File: config.mk
export PLATFORM = ihp-sg13g2
export DESIGN_NAME = dmem_byte_bridge
export DESIGN_NICKNAME = d
export VERILOG_FILES = /design/src/rtl/dmem_byte_bridge.sv
export SDC_FILE = /design/constraint.sdc
export NUM_CORES = 1
export LEC_CHECK = 0
export BUFFER_PORTS_ARGS = -buffer_cell sg13g2_buf_2
export CAP_MARGIN = 20
export CORE_ASPECT_RATIO = 0.75
export CORE_MARGIN = 20
export CORE_UTILIZATION = 25
export DETAILED_ROUTE_END_ITERATION = 12
export PLACE_DENSITY_LB_ADDON = 0.12
export SKIP_CTS_REPAIR_TIMING = 1
export SLEW_MARGIN = 20
export SYNTH_ARGS = -nofsm -noshare
export SYNTH_HDL_FRONTEND = slang
export SYNTH_SLANG_ARGS = --single-unit
File: constraint.sdc
create_clock -name clk -period 1.3 [get_ports clk]
set_clock_uncertainty 0.1 [all_clocks]
set_input_delay 0.13 -clock clk [delete_from_list [all_inputs] [get_ports clk]]
set_output_delay 0.13 -clock clk [all_outputs]
set_load 0.01 [all_outputs]
File: src/rtl/dmem_byte_bridge.sv
// dmem_byte_bridge: splits core data-memory accesses into big-endian external byte cycles.
// Optional build macro DMEM_BRIDGE_MISALIGN_EN enables odd-address word accesses.
`default_nettype none

module dmem_byte_bridge #(
  parameter int ADDR_W = 16
) (
  input  logic              clk,
  input  logic              rst,
  input  logic              d_mem_assert,
  input  logic              d_mem_cmd,
  input  logic              d_mem_be0,
  input  logic              d_mem_be1,
  input  logic [ADDR_W-1:0] d_mem_addr,
  input  logic [15:0]       d_mem_wdata,
  output logic [15:0]       d_mem_rdata,
  output logic              d_mem_rdy,
  output logic              ext_req,
  output logic              ext_we,
  output logic [ADDR_W-1:0] ext_addr,
  output logic [7:0]        ext_wdata,
  input  logic [7:0]        ext_rdata,
  input  logic              ext_rdy
);

  typedef enum logic [1:0] {
    IDLE    = 2'd0,
    XFER_HI = 2'd1,
    XFER_LO = 2'd2
  } state_t;

  state_t            state_q, state_d;
  logic [ADDR_W-1:0] addr_q;
  logic              cmd_q;
  logic              word_q;
  logic [15:0]       wdata_q;
  logic [7:0]        hi_q;
  logic [15:0]       rdata_q;
  logic [ADDR_W-1:0] hi_addr;
  logic [ADDR_W-1:0] lo_addr;
  logic              accept;

  assign accept = (state_q == IDLE) && d_mem_assert;

`ifdef DMEM_BRIDGE_MISALIGN_EN
  assign hi_addr = addr_q;
  assign lo_addr = addr_q + ADDR_W'(1);
`else
  assign hi_addr = {addr_q[ADDR_W-1:1], 1'b0};
  assign lo_addr = {addr_q[ADDR_W-1:1], 1'b1};
`endif

  always_comb begin
    state_d = state_q;
    case (state_q)
      IDLE:    if (d_mem_assert) state_d = (d_mem_be0 && d_mem_be1) ? XFER_HI : XFER_LO;
      XFER_HI: if (ext_rdy) state_d = XFER_LO;
      XFER_LO: if (ext_rdy) state_d = IDLE;
      default: state_d = IDLE;
    endcase
  end

  // External bus is driven purely from the latched request, so it stays stable while stalled.
  always_comb begin
    ext_req   = 1'b0;
    ext_we    = 1'b0;
    ext_addr  = '0;
    ext_wdata = 8'h00;
    case (state_q)
      XFER_HI: begin
        ext_req   = 1'b1;
        ext_we    = cmd_q;
        ext_addr  = hi_addr;
        ext_wdata = wdata_q[15:8];
      end
      XFER_LO: begin
        ext_req   = 1'b1;
        ext_we    = cmd_q;
        ext_addr  = word_q ? lo_addr : addr_q;
        ext_wdata = wdata_q[7:0];
      end
      default: ;
    endcase
  end

  always_ff @(posedge clk) begin
    if (rst) begin
      state_q <= IDLE;
      addr_q  <= '0;
      cmd_q   <= 1'b0;
      word_q  <= 1'b0;
      wdata_q <= 16'h0000;
      hi_q    <= 8'h00;
      rdata_q <= 16'h0000;
    end else begin
      state_q <= state_d;
      if (accept) begin
        addr_q  <= d_mem_addr;
        cmd_q   <= d_mem_cmd;
        word_q  <= d_mem_be0 && d_mem_be1;
        wdata_q <= d_mem_wdata;
      end
      if ((state_q == XFER_HI) && ext_rdy) hi_q <= ext_rdata;
      if ((state_q == XFER_LO) && ext_rdy && !cmd_q)
        rdata_q <= word_q ? {hi_q, ext_rdata} : {8'h00, ext_rdata};
    end
  end

  assign d_mem_rdata = rdata_q;
  assign d_mem_rdy   = (state_q == IDLE);

endmodule

`default_nettype wire

==> impl_metrics.py, run 1 <==
metrics = {
    "run_status": {
        "status": "complete, but fails checks",
        "failed_checks": "negative hold slack, max-fanout violations",
    },
    "placed_design": {
        "place_inst": 491,
        "place_area_um2": 6850,
        "hpwl_um": 10400,
        "gp_congestion": 0.532,
        "portBuffers": 89,
    },
    "power_and_ir_drop": {
        "ir_drop_uv": 7360,
        "p_comb_frac": 0.093,
        "switching_power_mw": 0.972,
        "leakage_nw": 811,
        "p_int_mw": 4.74,
        "power_frac_seq": 0.462,
        "clockPowerShare": 0.445,
        "p_per_area_nw_per_um2": 674,
        "swShare": 0.170,
    },
    "synth": {
        "synth_xor_area_frac": 0,
        "synth_comb_area_leader": "simple AND/OR/NAND/NOR gates",
        "avgSynthCellArea_um2": 16.6,
        "ys_seq_elements": 60,
        "synthesis.instances": 325,
        "synth_cell_type_count": 24,
        "synthTopCellsByArea": "dfrbpq_1 54%, a21oi_1 7.4%, nand3_1 7.0%",
        "synth_seq_area_share": 0.543,
        "yosysWarnings": 1,
        "synth_simple_gate_area_frac": 0.200,
        "yosys.area.top_type": "dfrbpq_1",
        "netlist_area_um2": 5410,
        "synth_top_area_share": 0.543,
        "synth_compound_area_frac": 0.147,
        "synth.area.mux_share": 0.0537,
    },
    "sta": {
        "slew_violations": 0,
        "rsz0062_at_grt": "true",
        "min_period_over_period": 0.995,
        "setup_tns_ns": 0,
        "drv_fanout": 1,
        "hold_ws_ns": -0.00745,
        "relSlewSlack": 0.866,
        "min_period_ns": 1.29,
        "finalSetupViolCount": 0,
        "hold_violations": 2,
        "max_freq_mhz": 773,
        "worst_slew_pin_slew_ns": 0.337,
    },
    "drt": {
        "wl_um": 13500,
        "wl_metal4_um": 34,
        "drtPass1Iterations": 4,
        "routed-wl-metal3_um": 6390,
        "wire_per_inst_um": 24.1,
        "dr.first_iter.drc_count": 76,
        "vias": 2847,
        "ant_nets": 0,
        "viasPerCell": 5.07,
        "wl_metal2_um": 7110,
        "drc": 0,
        "highest_layer": "Metal4",
    },
    "die": {
        "die_x_um": 210,
        "dieArea_um2": 35100,
        "pin_count": 90,
        "die_h_um": 167,
        "start_util": 0.264,
        "taps": 0,
        "core_area_um2": 20500,
        "row_count": 32,
    },
    "clock_tree": {
        "clock-sinks": 60,
        "cts_tree": "done",
        "htree_num_levels": 4,
        "path_clk_slew_ns": 0.03,
        "clk_latency_ns": 0.29,
        "cts_inserted_buffers": 17,
        "root_buffer": "buf_8",
        "clockBufferDepth": 2,
    },
    "global_routing": {
        "grt_overflow": 0,
        "grt_pass1_wl_um": 19900,
        "grt_max_degree": 17,
        "antenna_found_initial": 0,
        "groute.usage.overall": 0.0515,
        "first_global_vias": 2978,
    },
    "final_layout": {
        "fin_util": 0.413,
        "fin_cells": 562,
        "design_area_um2": 8470,
        "nets": 607,
        "area_growth_pct": 56.5,
        "layout_common_cells": "95 x buf_2, 60 x tiehi, 58 x dfrbpq_1, 44 x a21oi_1",
        "n_antenna_cell": 0,
        "fill_cells": 1297,
        "drive_gt1_frac": 0.233,
        "final_common_cell": "buf_2",
    },
    "setup_path": {
        "critPathArrivalTime_ns": 1.06,
        "required_ns": 1.07,
        "r2r_slack_ns": 0.15,
        "crit_path_end_kind": "primary output",
        "cp_slowest_stage_delay_ns": 0.20,
        "crit_type": "reg2out",
        "r2r_cells": 7,
        "start_kind": "register",
        "cpMostUsedCell": "buf_2",
        "cp_top_family": "simple AND/OR/NAND/NOR gates",
        "critPathMaxFanout": 6,
        "cp_cell_sequence": "nor2b_2 -> nand2b_1 -> buf_8 -> buf_2 -> and2_1 -> buf_2",
        "critical_path_buf_inv_count": 3,
        "crit_path_top_delay_cell": "dfrbpq_2",
        "r2r_start": "state_q[0]",
        "timing.rr.end": "wdata_q[1]",
        "cp_num_cells": 6,
    },
    "flow_run": {
        "maxCapViolCount": 0,
    },
    "worst_hold_path": {
        "hold_depth": 3,
        "hp-start": "d_mem_assert",
        "min_to": "wdata_q[13]",
        "min_path_type": "in2reg",
    },
}
==> sequential cells by signal, summed over array words and instances, names as in the netlist <==
name / cells
cmd_q: 1
d_mem_rdata: 16
hi_q: 8
addr_q: 16
word_q: 1
state_q: 2
wdata_q: 16
==> tightest hold or removal path: stages <==
cell and delay (ns):
buf_2 0.11, nand3_1 0.06, a21oi_1 0.05
==> cell families after synthesis <==
kind of cell	Yosys count
buffers and inverters	40
muxes	16
AOI/OAI and AO/OA	86
DFF	60
and+or+nand+nor	122
other	1
==> cells in the mapped netlist (all sizes together) <==
master,count
a21oi,44
dfrbpq,60
nand3,42
nand3b,1
buf,29
tiehi,1
or2,1
nor3,2
nor2,10
o21ai,34
and2,18
nand2b,2
nor4,1
mux2,16
nand2,17
nor2b,28
inv,11
a22oi,8
==> worst max-delay path by stage <==
stage,start,end
global placement,state_q[0],ext_addr[11]
global route,state_q[0],ext_addr[3]
CTS,state_q[0],ext_addr[11]
floorplan,state_q[0],d_mem_rdata[10]
detailed placement,state_q[0],ext_addr[11]
finish,state_q[0],ext_addr[2]
==> through the flow <==
step / worst slack (ns) / hold slack, ns / total power, mW
global placement: 0.155 / 0.187 / 3.08
CTS: -0.222 / -0.112 / 5.66
floorplan: 0.211 / 0.139 / 2.87
detailed placement: 0.0983 / 0.191 / 3.08
finish: 0.00700 / -0.00745 / 5.71
global route: -0.0873 / 0.00202 / 5.90
==> power groups by stage <==
stage / Clock [mW] / Combinational [mW] / Sequential (mW)
final: 2.54 / 0.529 / 2.64
after global routing: 2.67 / 0.586 / 2.64
after CTS: 2.60 / 0.424 / 2.64
after detailed placement: 0 / 0.422 / 2.66
after global placement: 0 / 0.423 / 2.66
after floorplan: 0 / 0.225 / 2.65
==> layer usage <==
layer | GRT usage | vias to the layer above
Metal1 | - | 1574
Metal3 | 0.0902 | 6
Metal2 | 0.119 | 1267
Metal5 | 0 | -
Metal4 | 0 | 0
==> final cells by class <==
cell class / count / area (um^2) / area share
clock buffers: 17 / 749 / 0.0885
clock inverters: 4 / 21.8 / 0.00257
inverters: 11 / 65.3 / 0.00771
multi-input cells: 224 / 2160 / 0.256
flip-flops and latches: 60 / 2940 / 0.348
tie cells: 60 / 435 / 0.0514
repair buffers: 186 / 2090 / 0.247
Power figures use the tool's default switching activity.
==> run 2, diff against run 1 <==
--- a/config.mk
+++ b/config.mk
@@ -9,7 +9,7 @@
 export CAP_MARGIN = 20
 export CORE_ASPECT_RATIO = 0.75
 export CORE_MARGIN = 20
-export CORE_UTILIZATION = 25
+export CORE_UTILIZATION = 53
 export DETAILED_ROUTE_END_ITERATION = 12
 export PLACE_DENSITY_LB_ADDON = 0.12
 export SKIP_CTS_REPAIR_TIMING = 1
==> run 2 against run 1 <==
The flow still finishes with violations (negative hold slack, max-fanout violations). Cell count up 0.18%. Largest power group unchanged. Flip-flop and latch count unchanged. Routed wire length fell by 5.8%. First-iteration DRC count increased by 140%. Combinational power shrank 7.6%. Setup slack gained 0.0063 ns. Largest cell class unchanged. Register-to-register slack got worse by 0.10 ns. Critical path type unchanged.
==> impl_metrics.py, run 2 (synthesis gave the netlist of run 1 again) <==
metrics = {
    "run_status": {
        "status": "complete, but fails checks",
        "failed_checks": "negative hold slack, max-fanout violations",
    },
    "sta": {
        "worst_slew_pin_slew_ns": 0.313,
        "setup_ws_ns": 0.0133,
        "finalSetupViolCount": 0,
        "relSlewSlack": 0.875,
        "max_freq_mhz": 777,
        "min_period_ns": 1.29,
        "hold_ws_ns": -0.000291,
        "hold_violations": 1,
        "min_period_over_period": 0.990,
        "rsz0062_at_grt": "true",
        "slew_violations": 0,
        "drv_fanout": 1,
    },
    "global_routing": {
        "first_global_vias": 2867,
        "groute.usage.overall": 0.0802,
        "antenna_found_initial": 0,
        "grt_max_degree": 17,
        "grt_pass1_wl_um": 17800,
        "grt_overflow": 0,
    },
    "worst_hold_path": {
        "min_path_type": "in2reg",
        "hp-start": "d_mem_be1",
        "hold_depth": 4,
    },
    "setup_path": {
        "cp_cell_sequence": "nor2b_2 -> nand2b_2 -> buf_4 -> and2_1 -> buf_2",
        "r2r_start": "state_q[0]",
        "critical_path_buf_inv_count": 2,
        "critPathMaxFanout": 8,
        "r2r_cells": 6,
        "start_kind": "register",
        "cp_top_family": "simple AND/OR/NAND/NOR gates",
        "crit_type": "reg2out",
        "cp_num_cells": 5,
        "cp_slowest_stage_delay_ns": 0.19,
        "cp-startpoint": "state_q[0]",
        "required_ns": 1.07,
        "crit_path_end_kind": "primary output",
        "critPathArrivalTime_ns": 1.06,
        "crit_path_top_delay_cell": "dfrbpq_2",
    },
    "final_layout": {
        "layout_common_cells": "98 x buf_2, 60 x tiehi, 58 x dfrbpq_1, 46 x dlygate4sd3_1, 44 x a21oi_1",
        "drive_gt1_frac": 0.226,
        "final_common_cell": "buf_2",
        "n_antenna_cell": 0,
        "area_growth_pct": 48.4,
        "fill_cells": 344,
        "nets": 608,
        "fin_util": 0.831,
    },
    "die": {
        "die_h_um": 128,
        "pin_count": 90,
        "row_count": 22,
        "taps": 0,
        "start_util": 0.560,
        "core_area_um2": 9660,
        "die_x_um": 157,
        "dieArea_um2": 20000,
    },
    "flow_run": {
        "maxCapViolCount": 0,
    },
    "power_and_ir_drop": {
        "swShare": 0.175,
        "p_int_mw": 3.78,
        "switching_power_mw": 0.800,
        "ir_drop_uv": 12900,
        "p_comb_frac": 0.107,
        "power_frac_seq": 0.575,
        "leakage_nw": 173,
        "p_per_area_nw_per_um2": 571,
        "clockPowerShare": 0.318,
    },
    "drt": {
        "routed-wl-metal3_um": 5630,
        "drc": 0,
        "wl_metal4_um": 291,
        "wire_per_inst_um": 22.6,
        "wl_um": 12700,
        "drtPass1Iterations": 4,
        "viasPerCell": 5.23,
        "vias": 2947,
        "wl_metal2_um": 6830,
        "dr.first_iter.drc_count": 186,
        "ant_nets": 0,
    },
    "placed_design": {
        "portBuffers": 89,
        "dpl_worst_slack_ns": 0.100,
        "hpwl_um": 9260,
        "gp_congestion": 0.535,
    },
    "clock_tree": {
        "clockBufferDepth": 2,
        "cts_inserted_buffers": 17,
        "htree_num_levels": 4,
        "root_buffer": "buf_4",
        "clk_latency_ns": 0.33,
        "path_clk_slew_ns": 0.03,
        "cts_tree": "done",
        "clock-sinks": 60,
    },
}
-- run 2: worst reg2reg max path, delay by kind of cell, from the launching register on --
kind,cells,stage delay [ns]
buf+inv,3,0.59
flops,1,0.19
compound gates,1,0.04
simple gates,2,0.22
-- run 2: cell type report --
class,count,area (um^2),area share
sequential,60,2940,0.367
multi-input combinational,224,2170,0.271
timing repair buffer,187,2000,0.249
tie,60,435,0.0542
clock buffer,17,392,0.0488
inverter,11,65.3,0.00814
clock inverter,4,21.8,0.00271
-- run 2: power groups by stage --
stage          registers (mW)  clock network, mW  logic (mW)
3_3_place_gp             2.65                  0       0.360
4_1_cts                  2.63               1.47       0.371
6_report                 2.63               1.46       0.489
2_1_floorplan            2.65                  0       0.225
5_1_grt                  2.64               1.56       0.536
3_5_place_dp             2.66                  0       0.369
-- run 2: metrics by stage --
step	instance area (um^2)	setup TNS (ns)	instances	total power [mW]
floorplan	5840	0	384	2.87
CTS	7160	-3.89	508	4.48
detailed placement	6740	0	487	3.03
global placement	6740	0	487	3.01
finish	8030	0	563	4.58
global route	8030	-0.856	563	4.73
-- run 2: final timing paths --
| path | end | slack [ns] |
|---|---|---|
| worst max-delay path | ext_addr[8] | 0.01 |
| worst min-delay path | state_q[0] | -0.0003 |
| worst max register to register | state_q[1] | 0.05 |
| worst min register to register | hi_q[6] | 0.20 |
-- run 2: layer usage --
metal,track usage,part of all wire,vias to the layer above
Metal4,0,0.023,0
Metal2,0.194,0.54,1303
Metal3,0.134,0.44,66
Metal1,-,-,1578
Metal5,0,0,-
==> run 3, diff against run 2 <==
--- a/config.mk
+++ b/config.mk
@@ -11,6 +11,7 @@
 export CORE_MARGIN = 20
 export CORE_UTILIZATION = 53
 export DETAILED_ROUTE_END_ITERATION = 12
+export GPL_TIMING_DRIVEN = 0
 export PLACE_DENSITY_LB_ADDON = 0.12
 export SKIP_CTS_REPAIR_TIMING = 1
 export SLEW_MARGIN = 20
==> run 3 against run 2 <==
The flow finishes with violations (negative hold slack, max-fanout violations, negative setup slack). Setup slack got worse by 0.17 ns. Highest routed layer unchanged. Clock power is essentially flat. First-iteration DRC count rose by 27%. Critical path depth grew 1.
==> impl_metrics.py, run 3 (synthesis gave the netlist of run 1 again) <==
metrics = {
    "die": {
        "die_h_um": 128,
        "row_count": 22,
        "start_util": 0.560,
        "core_area_um2": 9660,
        "taps": 0,
        "die_x_um": 157,
        "dieArea_um2": 20000,
        "pin_count": 90,
    },
    "placed_design": {
        "dpl_worst_slack_ns": -0.225,
        "gp_congestion": 0.533,
        "hpwl_um": 10400,
        "portBuffers": 87,
        "place_inst": 498,
    },
    "final_layout": {
        "fin_cells": 583,
        "drive_gt1_frac": 0.225,
        "layout_common_cells": "95 x buf_2, 60 x tiehi, 58 x dfrbpq_1, 55 x buf_1, 46 x dlygate4sd3_1",
        "area_growth_pct": 55.0,
        "fill_cells": 336,
        "nets": 628,
        "final_common_cell": "buf_2",
        "n_antenna_cell": 0,
    },
    "drt": {
        "wl_um": 15700,
        "ant_nets": 0,
        "drtPass1Iterations": 4,
        "drc": 0,
        "dr.first_iter.drc_count": 237,
        "wire_per_inst_um": 26.9,
        "viasPerCell": 5.55,
        "vias": 3236,
    },
    "clock_tree": {
        "cts_tree": "done",
        "clk_latency_ns": 0.33,
        "htree_num_levels": 4,
        "cts_inserted_buffers": 17,
        "path_clk_slew_ns": 0.03,
        "clock-sinks": 60,
        "clockBufferDepth": 2,
        "root_buffer": "buf_4",
    },
    "sta": {
        "min_period_over_period": 1.12,
        "slew_violations": 0,
        "setup_ws_ns": -0.159,
        "drv_fanout": 1,
        "relSlewSlack": 0.916,
        "rsz0062_at_grt": "true",
        "max_freq_mhz": 686,
        "min_period_ns": 1.46,
        "worst_slew_pin_slew_ns": 0.210,
        "hold_ws_ns": -0.00330,
        "hold_violations": 1,
        "finalSetupViolCount": 24,
    },
    "setup_path": {
        "crit_path_end_kind": "primary output",
        "critPathMaxFanout": 6,
        "required_ns": 1.07,
        "cp_cell_sequence": "nor2b_2 -> nand2b_2 -> buf_1 -> buf_2 -> and2_1 -> buf_2",
        "cp_top_family": "simple AND/OR/NAND/NOR gates",
        "critical_path_buf_inv_count": 3,
        "crit_path_top_delay_cell": "dfrbpq_2",
        "r2r_slack_ns": 0.06,
        "cpMostUsedCell": "buf_2",
        "critPathArrivalTime_ns": 1.23,
        "start_kind": "register",
        "crit_type": "reg2out",
        "cp_num_cells": 6,
        "cp_slowest_stage_delay_ns": 0.20,
        "r2r_cells": 8,
    },
    "power_and_ir_drop": {
        "swShare": 0.184,
        "leakage_nw": 157,
        "p_int_mw": 3.86,
        "clockPowerShare": 0.313,
        "switching_power_mw": 0.868,
        "ir_drop_uv": 11100,
        "p_per_area_nw_per_um2": 563,
        "power_frac_seq": 0.558,
        "p_comb_frac": 0.129,
    },
    "run_status": {
        "status": "complete, but fails checks",
        "failed_checks": "negative hold slack, max-fanout violations, negative setup slack",
    },
    "global_routing": {
        "grt_pass1_wl_um": 20100,
        "grt_overflow": 0,
        "antenna_found_initial": 0,
        "groute.usage.overall": 0.0921,
        "first_global_vias": 2965,
        "grt_max_degree": 17,
    },
    "worst_hold_path": {
        "min_path_type": "in2reg",
        "hold_depth": 4,
    },
    "flow_run": {
        "maxCapViolCount": 0,
    },
}
## run 3: power by group through the flow
stage | Sequential (mW) | Clock [mW] | Combinational (mW)
finish | 2.64 | 1.48 | 0.610
global placement | 2.65 | 0 | 0.354
detailed placement | 2.66 | 0 | 0.394
CTS | 2.63 | 1.48 | 0.398
global route | 2.64 | 1.55 | 0.654
floorplan | 2.65 | 0 | 0.225
## run 3: area by class of cell
class,instances,area (um^2),area share
buffer,28,281,0.0335
clock buffer,17,392,0.0467
clock inverter,4,21.8,0.00260
inverter,11,72.6,0.00865
multi-input combinational,224,2170,0.259
sequential,60,2940,0.351
tie,60,435,0.0519
timing repair buffer,179,2070,0.247
## run 3: metrics by stage
step | power (mW) | setup TNS (ns) | instance area, um^2 | util
2_1_floorplan | 2.87 | 0 | 5840 | -
5_1_grt | 4.85 | -3.63 | 8390 | 0.868
4_1_cts | 4.51 | -13.83 | 7240 | 0.749
3_3_place_gp | 3.01 | 0 | 6630 | 0.686
3_5_place_dp | 3.05 | -5.90 | 6820 | 0.706
6_report | 4.72 | -2.07 | 8390 | 0.868
## run 3: final timing paths
| check | startpoint | end |
|---|---|---|
| hold / removal | ext_rdy | hi_q[7] |
| setup reg to reg | state_q[0] | addr_q[8] |
| setup / recovery | state_q[0] | ext_addr[13] |
| hold reg to reg | hi_q[7] | hi_q[7] |
## run 3: worst min-delay path, cell delays in order
cell and delay [ns]:
buf_2 0.07, buf_1 0.09, nand3_1 0.05, a21oi_1 0.05
## run 3: layer usage
metal   up-vias  GRT usage  wire [um]
Metal5        -          0          0
Metal4        0    0.00140        932
Metal3      134      0.150       6550
Metal2     1486      0.226       8170
Metal1     1616          -          -
